`src/rtl/md_pkg.sv`:
```
// Shared types for the particle pipelines: record width, particle word type, skid-slice states.
package md_pkg;

  localparam int PARTICLE_W = 105;

  typedef logic [PARTICLE_W-1:0] particle_t;

  typedef enum logic [1:0] {
    SLICE_EMPTY = 2'd0,
    SLICE_ONE   = 2'd1,
    SLICE_TWO   = 2'd2
  } slice_state_t;

  // Occupancy counter width: enough for 0..2*depth, never narrower than one bit.
  function automatic int occ_width(input int depth);
    int w;
    w = $clog2(2 * depth + 1);
    return (w < 1) ? 1 : w;
  endfunction

endpackage

```
`src/rtl/noop_skid_slice.sv`:
```
// One two-entry valid/ready skid slice (main + skid register) with synchronous flush.
module noop_skid_slice
  import md_pkg::*;
#(
  parameter int WIDTH = PARTICLE_W
) (
  input  logic             clk,
  input  logic             i_rst_n,
  input  logic             i_flush,
  input  logic             i_up_valid,
  output logic             o_up_ready,
  input  logic [WIDTH-1:0] i_up_data,
  output logic             o_dn_valid,
  input  logic             i_dn_ready,
  output logic [WIDTH-1:0] o_dn_data
);

  slice_state_t     r_state;
  logic             r_up_ready;
  logic             r_dn_valid;
  logic [WIDTH-1:0] r_main;
  logic [WIDTH-1:0] r_skid;
  logic             w_push;
  logic             w_pop;

  assign w_push     = i_up_valid && r_up_ready;
  assign w_pop      = r_dn_valid && i_dn_ready;
  assign o_up_ready = r_up_ready;
  assign o_dn_valid = r_dn_valid;
  assign o_dn_data  = r_main;

  // Occupancy FSM; ready and valid are registered next to the state they decode.
  always_ff @(posedge clk) begin
    if (!i_rst_n || i_flush) begin
      r_state    <= SLICE_EMPTY;
      r_up_ready <= 1'b1;
      r_dn_valid <= 1'b0;
    end else begin
      case (r_state)
        SLICE_EMPTY: begin
          if (w_push) begin
            r_state    <= SLICE_ONE;
            r_dn_valid <= 1'b1;
          end
        end
        SLICE_ONE: begin
          if (w_push && !w_pop) begin
            r_state    <= SLICE_TWO;
            r_up_ready <= 1'b0;
          end else if (!w_push && w_pop) begin
            r_state    <= SLICE_EMPTY;
            r_dn_valid <= 1'b0;
          end
        end
        SLICE_TWO: begin
          if (w_pop) begin
            r_state    <= SLICE_ONE;
            r_up_ready <= 1'b1;
          end
        end
        default: begin
          r_state    <= SLICE_EMPTY;
          r_up_ready <= 1'b1;
          r_dn_valid <= 1'b0;
        end
      endcase
    end
  end

  // Payload registers are not reset; the FSM alone says which of them hold live words.
  always_ff @(posedge clk) begin
    if (w_push && (!r_dn_valid || w_pop)) begin
      r_main <= i_up_data;
    end else if (w_pop && !r_up_ready) begin
      r_main <= r_skid;
    end
    if (w_push && r_dn_valid && !w_pop) begin
      r_skid <= i_up_data;
    end
  end

endmodule

```
`src/rtl/noop_pipe.sv`:
```
// Parametrised particle-word passthrough built from DEPTH skid slices (DEPTH=0 is a plain wire).
// Define NOOP_PIPE_STATS_EN to add the occ / stall_cnt observation ports and counters.
module noop_pipe
  import md_pkg::*;
#(
  parameter  int WIDTH = PARTICLE_W,
  parameter  int DEPTH = 2,
  localparam int OCCW  = occ_width(DEPTH)
) (
  input  logic             clk,
  input  logic             rst_n,
  input  logic             flush,
  input  logic             in_valid,
  output logic             in_ready,
  input  logic [WIDTH-1:0] in_data,
  output logic             out_valid,
  input  logic             out_ready,
  output logic [WIDTH-1:0] out_data
`ifdef NOOP_PIPE_STATS_EN
  ,
  output logic [OCCW-1:0]  occ,
  output logic [31:0]      stall_cnt
`endif
);

  if (DEPTH == 0) begin : g_wire
    assign out_valid = in_valid;
    assign out_data  = in_data;
    assign in_ready  = out_ready;
  end else begin : g_pipe
    logic             w_valid [DEPTH+1];
    logic             w_ready [DEPTH+1];
    logic [WIDTH-1:0] w_data  [DEPTH+1];

    assign w_valid[0]     = in_valid;
    assign w_data[0]      = in_data;
    assign in_ready       = rst_n && !flush && w_ready[0];
    assign w_ready[DEPTH] = out_ready;
    assign out_valid      = w_valid[DEPTH];
    assign out_data       = w_data[DEPTH];

    for (genvar i = 0; i < DEPTH; i++) begin : g_slice
      noop_skid_slice #(.WIDTH(WIDTH)) u_slice (
        .clk        (clk),
        .i_rst_n    (rst_n),
        .i_flush    (flush),
        .i_up_valid (w_valid[i]),
        .o_up_ready (w_ready[i]),
        .i_up_data  (w_data[i]),
        .o_dn_valid (w_valid[i+1]),
        .i_dn_ready (w_ready[i+1]),
        .o_dn_data  (w_data[i+1])
      );
    end
  end

`ifdef NOOP_PIPE_STATS_EN
  logic [OCCW-1:0] r_occ;
  logic [31:0]     r_stall;
  logic            w_push;
  logic            w_pop;

  assign w_push    = in_valid && in_ready;
  assign w_pop     = out_valid && out_ready;
  assign occ       = r_occ;
  assign stall_cnt = r_stall;

  // Word count: pushes minus pops, cleared by reset or flush.
  always_ff @(posedge clk) begin
    if (!rst_n || flush) begin
      r_occ <= {OCCW{1'b0}};
    end else if (w_push && !w_pop) begin
      r_occ <= r_occ + {{(OCCW-1){1'b0}}, 1'b1};
    end else if (!w_push && w_pop) begin
      r_occ <= r_occ - {{(OCCW-1){1'b0}}, 1'b1};
    end
  end

  // Saturating stall counter; survives flush, cleared only by reset.
  always_ff @(posedge clk) begin
    if (!rst_n) begin
      r_stall <= 32'd0;
    end else if (out_valid && !out_ready && (r_stall != 32'hFFFF_FFFF)) begin
      r_stall <= r_stall + 32'd1;
    end
  end
`endif

endmodule

```
`config.mk`:
```
export PLATFORM = ihp-sg13g2
export DESIGN_NAME = noop_pipe
export DESIGN_NICKNAME = d
export VERILOG_FILES = /design/src/rtl/md_pkg.sv /design/src/rtl/noop_skid_slice.sv /design/src/rtl/noop_pipe.sv
export SDC_FILE = /design/constraint.sdc
export NUM_CORES = 1
export LEC_CHECK = 0
export ABC_AREA = 1
export BUFFER_PORTS_ARGS = -buffer_cell sg13g2_buf_2
export CAP_MARGIN = 0
export CORE_ASPECT_RATIO = 1.4
export CORE_MARGIN = 20
export CORE_UTILIZATION = 30
export CTS_CLUSTER_SIZE = 6
export DETAILED_ROUTE_END_ITERATION = 10
export SYNTH_ARGS = -nofsm -noshare
export SYNTH_HDL_FRONTEND = slang
export SYNTH_SLANG_ARGS = --single-unit
export TNS_END_PERCENT = 50
```
`constraint.sdc`:
```
create_clock -name clk -period 0.9 [get_ports clk]
set_input_delay 0.045 -clock clk [delete_from_list [all_inputs] [get_ports clk]]
set_output_delay 0.045 -clock clk [all_outputs]
set_load 0.05 [all_outputs]
```
Word-level counts from Yosys, hierarchy flattened
Cells that the tools add are included.
- eq/ne operators: 16
- multiplexer cells: 26
- bitwise operators: 4
- reduce and logical (&&, ||, !) cells: 39
- operators with widths (operator ; number):
    $mux W105 ; 4
    $logic_and A1 B1 Y1 ; 17
    $mux W2 ; 7
    $ne A2 B1 Y1 const B ; 7
    $pmux W1 S3 ; 4
    $pmux W2 S3 ; 2
    $reduce_and A3 Y1 ; 4
    $logic_not A1 Y1 ; 9
    $mux W1 ; 9
    $reduce_and A4 Y1 ; 2
    $ne A2 B2 Y1 const B ; 3
    $ne A3 B1 Y1 const B ; 2
    $eq A2 B1 Y1 const B ; 2
    $eq A2 B2 Y1 const B ; 2
    $logic_not A2 Y1 ; 2
    $not A1 Y1 ; 4
    $reduce_bool A2 Y1 ; 2
    $logic_or A1 B1 Y1 ; 3
- bits in registers: 428
- input port bits: 110
- output and inout port bits: 107
- logic and storage cells: 95

Depth between registers and ports, before layout
Gate-level depths: netlist of run 1.
- depth in word-level cells: 6
- mapped depth: 12
- depth with buffers taken out: 7

Hierarchy
From an unflattened synthesis of run 1, not the netlist that was laid out.
- cell total of the unflattened synthesis: 2313
- area total of the unflattened synthesis: 37618.0 um^2
- modules (own cells, without submodules) (module ; instances ; cells an instance ; area each (um^2) ; sequential area each (um^2)):
    noop_skid_slice ; 2 ; 1155 ; 18795.4 ; 10483.6
    noop_pipe ; 1 ; 3 ; 27.2 ; 0.0

Worst setup path after synthesis of run 1
OpenSTA, ideal clock, no wires.
- path type: flip-flop to flip-flop
- from: register g_pipe.g_slice[1].u_slice.r_dn_valid
- to: register g_pipe.g_slice[1].u_slice.r_main[11]
- library setup time: 0.119 ns
- arrival: 1.040 ns
- required time: 0.781 ns
- slack: -0.259 ns
- cell stages (with the launch flop): 10
- path buffers: 4
- period minus slack after synthesis: 1.159 ns
- cell sequence: dfrbpq_1 nand2_2 nor2_2 buf_8 nand2b_2 buf_8 buf_16 buf_16 nor2_1 nor2_2
- longest elaborated chain between the ends: 4
- elaborated cells on any way between the ends: 7
- classes of those cells: 1 x mux; 6 x reduce/logical
- ends and longest elaborated chain (what ; RTL line ; text):
    start, declared ; noop_skid_slice.sv:20 ; logic r_dn_valid;
    start signal, assigned ; noop_skid_slice.sv:37 ; r_dn_valid <= 1'b0;
    start signal, assigned ; noop_skid_slice.sv:43 ; r_dn_valid <= 1'b1;
    start signal, assigned ; noop_skid_slice.sv:52 ; r_dn_valid <= 1'b0;
    $logic_not A1 Y1 / $logic_and A1 B1 Y1 (equally long branches) ; noop_skid_slice.sv:72, noop_skid_slice.sv:27 ;
    $logic_or A1 B1 Y1 ; noop_skid_slice.sv:72 ; if (w_push && (!r_dn_valid || w_pop)) begin
    $logic_and A1 B1 Y1 ; noop_skid_slice.sv:72 ;
    $mux W105 / $reduce_bool A2 Y1 (equally long branches) ; -- ;
    end signal, assigned ; noop_skid_slice.sv:73 ; r_main <= i_up_data;
    end signal, assigned ; noop_skid_slice.sv:75 ; r_main <= r_skid;
    end, declared ; noop_skid_slice.sv:21 ; logic [WIDTH-1:0] r_main;
Several ways; a longest one is shown, not always the timed one.
A chain may end at the register's enable or synchronous reset.

Worst setup path after layout of run 1
- from: register g_pipe.g_slice[1].u_slice.r_up_ready
- to: register g_pipe.g_slice[0].u_slice.r_main[91]
- longest elaborated chain between the ends: 4
- elaborated cells on any way between the ends: 6
- classes of those cells: 1 x mux; 5 x reduce/logical
- ends and longest elaborated chain (what ; RTL line ; text):
    start, declared ; noop_skid_slice.sv:19 ; logic r_up_ready;
    start signal, assigned ; noop_skid_slice.sv:36 ; r_up_ready <= 1'b1;
    start signal, assigned ; noop_skid_slice.sv:49 ; r_up_ready <= 1'b0;
    start signal, assigned ; noop_skid_slice.sv:58 ; r_up_ready <= 1'b1;
    $logic_and A1 B1 Y1 (*) ; noop_skid_slice.sv:27 ; assign w_pop = r_dn_valid && i_dn_ready;
    $logic_or A1 B1 Y1 ; noop_skid_slice.sv:72 ;
    $logic_and A1 B1 Y1 ; noop_skid_slice.sv:72 ;
    $mux W105 / $reduce_bool A2 Y1 (equally long branches) ; -- ;
    end signal, assigned ; noop_skid_slice.sv:73 ;
    end signal, assigned ; noop_skid_slice.sv:75 ;
    end, declared ; noop_skid_slice.sv:21 ;
Mark *: on every way between the ends. The rest lies on a longest branch, timed or not.

==> impl_metrics.py, run 1 <==
metrics = {
    "outcome": {
        "outcome": "complete, but fails checks",
        "failed_checks": "max-fanout violations, negative setup slack",
    },
    "logic_synthesis": {
        "synthXorXnorAreaFrac_pct": 0,
        "synth_top_area_cell": "dfrbpq_1",
        "synthSimpleGateAreaFrac_pct": 18.7,
        "ys_top_cells_by_area": "dfrbpq_1 57%, nand2_1 10%, o21ai_1 8.6%, inv_1 4.1%, a21oi_1 3.4%",
        "muxShareOfSynthArea_pct": 0.396,
        "synth_cells": 2228,
        "ys_seq_elements": 428,
        "synth_comb_area_leader": "simple AND/OR/NAND/NOR gates",
        "yosysUniqueCellTypes": 25,
        "seq_area_frac_synth_pct": 57.2,
        "yosysWarnings": 1,
        "netlist_area_sq_mm": 0.0366,
        "postSynthAreaPerCell_sq_um": 16.4,
        "synth-compound-area-share_pct": 12.4,
        "yosys.area.top_type_share_pct": 57.2,
    },
    "die": {
        "die_h_um": 454,
        "n_tap_cell": 0,
        "rows": 108,
        "die_w_um": 335,
        "dieArea_sq_mm": 0.152,
        "start_util_pct": 30.4,
        "core_sq_mm": 0.121,
        "io_pins": 217,
    },
    "sta": {
        "tightest_slew_ns": 0.193,
        "rsz0062_at_grt": "yes",
        "fin_skew_ns": 0.0203,
        "drv_fanout": 1,
        "setup_violations": 421,
        "fmax_mhz": 843,
        "post-route-period-util_pct": 132,
        "slew_headroom_pct": 92.3,
        "finalMaxSlewViolations": 0,
        "setup_ws_ns": -0.286,
        "final-hold-violation-count": 0,
        "finalCriticalPeriod_ns": 1.19,
    },
    "power": {
        "powerDensity_mw_per_mm2": 1040,
        "p_leak_nw": 4660,
        "peakVddDrop_mv": 29.9,
    },
    "route": {
        "vias": 16271,
        "drtIter0Drc": 756,
        "vias_per_cell": 4.93,
        "firstDrtPassIters": 4,
        "drc": 0,
        "wl_per_cell_um": 23.6,
        "drt-total-wl_mm": 77.8,
        "ant_nets": 0,
    },
    "placed_design": {
        "port_buffers": 216,
        "dp_hpwl_mm": 56.5,
        "place_congestion": 0.501,
        "placed_area_sq_mm": 0.0438,
    },
    "clock_tree": {
        "clockBufferDepth": 3,
        "cts_sinks": 428,
        "cts_made_buffers": 89,
        "cts_max_level": 4,
        "clkTransAtPathRegs_ns": 0.02,
        "clock_latency_ns": 0.34,
        "cts_root_buf": "buf_16",
        "cts_tree": "built",
    },
    "setup_path": {
        "crit_required_ns": 1.08,
        "setup.worst_path.start_class": "flop",
        "cp.arrival_ns": 1.37,
        "path_class": "flop to flop",
        "crit_fanout": 8,
        "end_kind": "flop",
    },
    "cells_and_area": {
        "insertedDiodeCount": 0,
        "area_growth_pct": 49.2,
        "drive_gt1_share_pct": 26.7,
        "fin_area_sq_mm": 0.0547,
        "fin_nets": 3393,
        "fin_util_pct": 45.4,
    },
    "global_route": {
        "grt_util_metal2_pct": 16.9,
        "antenna_found_initial": 0,
        "grt_max_degree": 17,
        "grt_usage_pct": 6.60,
        "grt_pass1_wl_mm": 116,
        "overflow": 0,
        "grt_pass1_vias": 16518,
        "grt_util_metal4_pct": 0.0308,
        "grt_use_metal3_pct": 10.2,
        "busiest_layer": "Metal2",
    },
    "worst_hold_path": {
        "min_path_type": "input pin to flop",
    },
    "job": {
        "cap_violations": 0,
    },
}
## power by group
group	switching (W)	total [W]	internal, W
sequential	0.000769	0.0277	0.0270
combinational	0.00396	0.00657	0.00261
clock	0.00679	0.0225	0.0157
total	0.0115	0.0568	0.0453
## per-layer routing
layer,routed length (um),part of all wire [%],up-vias
Metal5,2,0.0026,-
Metal4,1370,1.8,2
Metal3,32300,41,237
Metal2,44200,57,6930
Metal1,-,-,9102
## synth_stat cells
cell      number
dfrbpq_1     428
buf_4         17
nand2b_1      36
nor2_1       169
inv_1        275
buf_16        13
nand3_1       70
nor2_2        51
buf_2         63
a21oi_1      137
inv_8          1
nand2b_2       1
nor2b_1        1
inv_4          4
a21oi_2       10
buf_8         48
tiehi          1
nand2_2       36
inv_2          2
buf_1          2
nor3_1         4
mux2_1         8
nand4_1        1
o21ai_1      347
nand2_1      503
## layout make-up
cell class	count	area, sq um
clock buffers	105	4460
tie cells	428	3110
inverters	282	1630
multi-input cells	1374	12300
flip-flops and latches	428	21000
clock inverters	1	10.9
repair buffers	680	12200
fillers	6931	65800
## path summary, 6_finish.rpt
check	start	endpoint	depth (start not counted)	slack, ns
worst max-delay path	g_pipe.g_slice[1].u_slice.o_up_ready$_SDFFE_PP1P_	g_pipe.g_slice[0].u_slice.o_dn_data[91]$_DFFE_PP_	9	-0.29
worst min-delay path	rst_n	g_pipe.g_slice[1].u_slice.r_state[1]$_SDFFE_PP0P_	5	0.08
worst max register to register	g_pipe.g_slice[1].u_slice.o_up_ready$_SDFFE_PP1P_	g_pipe.g_slice[0].u_slice.o_dn_data[91]$_DFFE_PP_	9	-0.29
worst min register to register	g_pipe.g_slice[0].u_slice.o_dn_data[76]$_DFFE_PP_	g_pipe.g_slice[1].u_slice.r_skid[76]$_DFFE_PP_	2	0.28
## critical path: stages (launching register included)
cell      delay (ns)
dfrbpq_2        0.19
buf_1           0.07
inv_2           0.04
nand2_2         0.04
nand2_2         0.10
nand2_2         0.10
buf_4           0.15
buf_1           0.13
nand2_1         0.08
o21ai_1         0.13
## layout by cell type (no fill, tap or decap), drive strengths merged
master       instances
nor3                 4
nand2              539
mux2                 8
buf                677
nand2b              37
a21oi              147
inv                283
o21ai              347
nor2b                1
nand3               70
tiehi              428
dlygate4sd3        108
dfrbpq             428
nor2               220
nand4                1
## timing repair
item	in CTS	in global routing
resized for setup	337	153
setup endpoints to repair	424	429
pin swaps	52	27
hold buffers	106	2
setup buffers	43	17
hold endpoints to repair	212	2
## state kept, by name, summed over array words and instances, names as in the netlist
name / cells
g_pipe.g_slice.u_slice.r_skid: 210
g_pipe.g_slice.u_slice.o_dn_valid: 2
g_pipe.g_slice.u_slice.r_state: 4
g_pipe.g_slice.u_slice.o_dn_data: 210
g_pipe.g_slice.u_slice.o_up_ready: 2
## cells by family after synthesis
kind of cell	Yosys count
flops	428
mux	8
other cells	1
compound gates	494
simple gates	872
buf+inv	425
## stage by stage
stage | total power, W | worst slack (ns) | setup TNS (ns) | hold slack [ns] | instances
3_5_place_dp | 0.0335 | -0.910 | -110.67 | 0.219 | 3038
2_1_floorplan | 0.0315 | -0.157 | -19.15 | 0.144 | 2655
6_report | 0.0568 | -0.286 | -67.07 | 0.0794 | 3298
4_1_cts | 0.0571 | -0.256 | -72.82 | 0.0192 | 3288
5_1_grt | 0.0587 | -0.426 | -121.51 | 0.0318 | 3298
3_3_place_gp | 0.0335 | -0.329 | -76.13 | 0.216 | 3028
(Power assumes the default switching activity.)
==> run 2, diff against run 1 <==
CORE_ASPECT_RATIO = default   (was 1.4)
CORE_UTILIZATION = 50   (was 30)
PLACE_DENSITY = 0.74   (was default)
==> impl_metrics.py, run 2 (synthesis results as in run 1) <==
metrics = {
    "placed_design": {
        "place_congestion": 0.547,
        "placed_area_sq_mm": 0.0435,
        "dp_hpwl_mm": 54.9,
        "pre_cts_slack_ns": -0.399,
        "port_buffers": 216,
    },
    "die": {
        "io_pins": 217,
        "dieArea_sq_mm": 0.0965,
        "core_sq_mm": 0.0715,
        "rows": 70,
        "n_tap_cell": 0,
        "die_w_um": 311,
        "start_util_pct": 51.2,
        "die_h_um": 311,
    },
    "clock_tree": {
        "cts_root_buf": "buf_8",
        "clockBufferDepth": 3,
        "cts_sinks": 428,
        "cts_tree": "built",
        "clock_latency_ns": 0.41,
        "clkTransAtPathRegs_ns": 0.02,
        "cts_made_buffers": 89,
        "cts_max_level": 4,
    },
    "cells_and_area": {
        "fin_util_pct": 80.4,
        "fin_nets": 3432,
        "area_growth_pct": 57.0,
        "fin_area_sq_mm": 0.0575,
        "final_common_cell": "tiehi",
        "insertedDiodeCount": 0,
        "drive_gt1_share_pct": 32.1,
        "mostFrequentLayoutCells": "428 x tiehi, 424 x dfrbpq_1, 347 x o21ai_1, 281 x nand2_2, 274 x inv_1",
    },
    "global_route": {
        "antenna_found_initial": 0,
        "grt_max_degree": 17,
        "grt_pass1_vias": 18158,
        "overflow": 0,
        "grt_usage_pct": 11.2,
        "grt_pass1_wl_mm": 129,
    },
    "setup_path": {
        "crit_slowest_cell": "dfrbpq_2",
        "max_stage_delay_ns": 0.21,
        "crit_family": "buffers and inverters",
        "crit_fanout": 7,
        "setup.worst_path.start_class": "flop",
        "end_kind": "flop",
        "reg2reg_depth": 10,
        "crit_chain": "nand2_2 > inv_8 > nand2_2 > buf_1 > nand2b_2 > buf_8 > buf_4 > buf_2 > nor2_1 > nor2_1",
        "path_class": "flop to flop",
        "crit_cells": 10,
        "crit_buf_inv": 5,
        "cp.arrival_ns": 1.50,
        "crit_required_ns": 1.18,
    },
    "power": {
        "power_w": 0.0579,
        "peakVddDrop_mv": 30.5,
        "powerDensity_mw_per_mm2": 1010,
        "p_leak_nw": 1640,
    },
    "route": {
        "drt-total-wl_mm": 97.7,
        "vias": 18959,
        "wl_per_cell_um": 29.3,
        "ant_nets": 0,
        "vias_per_cell": 5.68,
        "drtIter0Drc": 1372,
        "drc": 0,
        "firstDrtPassIters": 5,
    },
    "sta": {
        "tightest_slew_ns": 0.212,
        "final-hold-violation-count": 0,
        "rsz0062_at_grt": "yes",
        "fmax_mhz": 815,
        "setup_violations": 429,
        "post-route-period-util_pct": 136,
        "finalMaxSlewViolations": 0,
        "setup_ws_ns": -0.327,
        "slew_headroom_pct": 91.6,
        "fin_skew_ns": 0.00936,
        "drv_fanout": 1,
        "finalCriticalPeriod_ns": 1.23,
    },
    "worst_hold_path": {
        "min_path_type": "input pin to flop",
        "whs_path_depth": 5,
    },
    "outcome": {
        "failed_checks": "max-fanout violations, negative setup slack",
        "outcome": "complete, but fails checks",
    },
    "job": {
        "cap_violations": 0,
    },
}
[run 2: through the flow]
stage | hold slack [ns] | std cells | TNS [ns]
final | 0.0559 | 3335 | -85.97
after global routing | 0.0497 | 3335 | -109.72
after CTS | -0.00460 | 3299 | -51.16
after detailed placement | 0.223 | 3038 | -69.45
after global placement | 0.219 | 3034 | -51.64
after floorplan | 0.144 | 2655 | -19.15
[run 2: layer usage]
metal   global-route usage [%]  up-vias  wire (um)
Metal3                    16.0      881      36100
Metal5                       0        -          2
Metal1                       -     9141          -
Metal4                   0.680        2       6700
Metal2                    29.5     8935      54900
[run 2: power by group]
part / switching, W / internal (W)
Clock: 0.00687 / 0.0156
Sequential: 0.000902 / 0.0270
Combinational: 0.00447 / 0.00306
Total: 0.0122 / 0.0456
[run 2: final cells by class]
class                           instances  area [sq um]
Clock inverter                          1          10.9
Inverter                              282          1650
Tie cell                              428          3110
Fill cell                            2180         14000
Sequential cell                       428         21000
Timing Repair Buffer                  719         14500
Clock buffer                          103          4420
Multi-Input combinational cell       1374         12900
[run 2: tightest hold or removal path, delay by kind of cell]
kind                   cells  cell delay (ns)
and+or+nand+nor            2             0.11
buffers and inverters      2             0.17
AOI/OAI and AO/OA          1             0.08
[run 2: final timing paths]
kind / from / to / slack (ns)
min: flush / g_pipe.g_slice[1].u_slice.o_up_ready$_SDFFE_PP1P_ / 0.06
min reg2reg: g_pipe.g_slice[0].u_slice.o_dn_data[46]$_DFFE_PP_ / g_pipe.g_slice[1].u_slice.r_skid[46]$_DFFE_PP_ / 0.29
max reg2reg: g_pipe.g_slice[1].u_slice.o_up_ready$_SDFFE_PP1P_ / g_pipe.g_slice[1].u_slice.o_dn_data[8]$_DFFE_PP_ / -0.33
max: g_pipe.g_slice[1].u_slice.o_up_ready$_SDFFE_PP1P_ / g_pipe.g_slice[1].u_slice.o_dn_data[8]$_DFFE_PP_ / -0.33
[run 2: timing repair]
action                     in CTS  in global routing
hold endpoints to repair      214                  0
resized for setup             507                295
setup buffers                  51                 49
setup endpoints to repair     422                442
hold buffers                  108                  0
gates cloned                    0                  0
pin swaps                     128                 65
==> run 3, diff against run 2 <==
CORE_MARGIN = 17   (was 20)
clock period = 0.99 ns   (was 0.9 ns; I/O delays follow)
==> impl_metrics.py, run 3 (synthesis results as in run 1) <==
metrics = {
    "outcome": {
        "outcome": "complete, but fails checks",
        "failed_checks": "max-fanout violations, negative setup slack",
    },
    "sta": {
        "rsz0062_at_grt": "yes",
        "finalCriticalPeriod_ns": 1.28,
        "post-route-period-util_pct": 129,
        "fin_skew_ns": 0.0171,
        "final-hold-violation-count": 0,
        "fmax_mhz": 784,
        "slew_headroom_pct": 92.2,
        "setup_ws_ns": -0.285,
        "finalMaxSlewViolations": 0,
        "finalSetupTns_ns": -65.36,
        "tightest_slew_ns": 0.196,
        "drv_fanout": 1,
        "setup_violations": 429,
        "whs_ns": 0.0746,
    },
    "route": {
        "drt-total-wl_mm": 97.1,
        "firstDrtPassIters": 5,
        "drtIter0Drc": 1501,
        "ant_nets": 0,
        "wl_per_cell_um": 29.1,
        "vias": 19145,
        "vias_per_cell": 5.74,
        "wl_metal3_mm": 35.3,
        "drc": 0,
        "routed.top_layer": "Metal5",
        "wirelength_metal2_mm": 53.1,
        "metal4_length_mm": 8.75,
    },
    "setup_path": {
        "max_stage_delay_ns": 0.20,
        "crit_buf_inv": 6,
        "setup.worst_path.start_class": "flop",
        "end_kind": "flop",
        "crit_required_ns": 1.25,
        "cpMostUsedCell": "buf_8",
        "path_class": "flop to flop",
        "crit_chain": "buf_8 > nand2_2 > nand2_2 > buf_8 > buf_16 > buf_2 > buf_16 > buf_8 > nand2_1 > nand2_1 > o21ai_1",
        "crit_fanout": 8,
        "cp.arrival_ns": 1.53,
        "r2r-start": "g_pipe.g_slice[0].u_slice.o_dn_valid$_SDFFE_PP0P_",
        "crit_family": "buffers and inverters",
        "crit_slowest_cell": "dfrbpq_2",
        "critPathLaunch": "g_pipe.g_slice[0].u_slice.o_dn_valid$_SDFFE_PP0P_",
    },
    "placed_design": {
        "dp_hpwl_mm": 54.2,
        "place_congestion": 0.505,
        "dp.cells": 3040,
        "port_buffers": 216,
    },
    "die": {
        "io_pins": 217,
        "start_util_pct": 50.5,
        "die_h_um": 305,
        "die_w_um": 305,
        "rows": 71,
        "n_tap_cell": 0,
        "dieArea_sq_mm": 0.0928,
        "core_sq_mm": 0.0725,
    },
    "power": {
        "p_leak_nw": 1720,
        "powerDensity_mw_per_mm2": 925,
        "peakVddDrop_mv": 32.6,
        "power_w": 0.0524,
    },
    "clock_tree": {
        "clkTransAtPathRegs_ns": 0.02,
        "cts_max_level": 4,
        "clockBufferDepth": 3,
        "cts_tree": "built",
        "cts_made_buffers": 89,
        "cts_root_buf": "buf_8",
        "clock_latency_ns": 0.42,
        "cts_sinks": 428,
    },
    "cells_and_area": {
        "final_common_cell": "tiehi",
        "fill_cells": 2373,
        "multi_input_area_sq_mm": 0.0127,
        "mostFrequentLayoutCells": "428 x tiehi, 424 x dfrbpq_1, 347 x o21ai_1, 289 x nand2_1, 275 x inv_1",
        "fin_nets": 3434,
        "area_growth_pct": 54.8,
        "insertedDiodeCount": 0,
        "final_cell_count_no_fill": 3334,
        "regArea_sq_mm": 0.0210,
        "drive_gt1_share_pct": 30.7,
    },
    "global_route": {
        "grt_pass1_wl_mm": 129,
        "grt_max_degree": 17,
        "grt_usage_pct": 11.7,
        "grt_pass1_vias": 18011,
        "overflow": 0,
        "antenna_found_initial": 0,
    },
    "worst_hold_path": {
        "hold_start": "out_ready",
        "min_path_type": "input pin to flop",
    },
    "job": {
        "cap_violations": 0,
    },
}
run 3: cell types whose count changed in the layout (fill, tap and decap cells not counted), moves of 4 or more:
| cell | delta |
|---|---|
| a21oi_1 | +32 |
| a21oi_2 | -32 |
| buf_16 | -19 |
| buf_2 | +5 |
| buf_4 | -4 |
| buf_8 | +13 |
| nand2_1 | +31 |
| nand2_2 | -31 |
| nor2_1 | -21 |
| nor2_2 | +21 |
run 3: worst paths after layout:
kind                                                             to  slack [ns]  depth (start not counted)
setup reg to reg  g_pipe.g_slice[0].u_slice.o_dn_data[67]$_DFFE_PP_       -0.29                         11
hold reg to reg      g_pipe.g_slice[1].u_slice.r_skid[61]$_DFFE_PP_        0.28                          2
setup / recovery  g_pipe.g_slice[0].u_slice.o_dn_data[67]$_DFFE_PP_       -0.29                         11
hold / removal    g_pipe.g_slice[1].u_slice.r_state[0]$_SDFFE_PP0P_        0.07                          6
run 3: routing by layer:
layer | GRT usage, % | up-vias
Metal1 | - | 9155
Metal2 | 31.4 | 8906
Metal3 | 16.3 | 1076
Metal4 | 0.851 | 8
Metal5 | 0 | -
run 3: through the flow:
step | utilization [%] | cell area (sq um) | setup WS (ns)
after floorplan | - | 39700 | -0.0674
after global placement | 60.2 | 43600 | -0.182
after detailed placement | 60.3 | 43700 | -0.797
after CTS | 74.2 | 53800 | -0.170
after global routing | 78.2 | 56700 | -0.375
final | 78.2 | 56700 | -0.285
run 3: layout make-up:
class	instances	share of cell area, %
Clock buffer	100	7.76
Inverter	282	2.81
Sequential cell	428	37.0
Timing Repair Buffer	721	24.6
Clock inverter	1	0.0192
Multi-Input combinational cell	1374	22.4
Tie cell	428	5.48
run 3: power breakdown:
group	switching, W	internal (W)	total (W)
clock	0.00626	0.0142	0.0204
sequential	0.000891	0.0245	0.0254
combinational	0.00399	0.00262	0.00662
total	0.0111	0.0413	0.0524
run 3: worst min-delay path: stages:
cell,delay [ns]
buf_2,0.07
nand2_2,0.05
buf_1,0.11
nor3_1,0.05
nor2_1,0.06
a21oi_1,0.06
run 3: what timing repair did:
action	CTS	global route
pin swaps	82	77
endpoints found under the setup margin	417	425
endpoints found under the hold margin	217	0
setup buffers	38	61
gates resized for setup	424	312
hold buffers	109	0
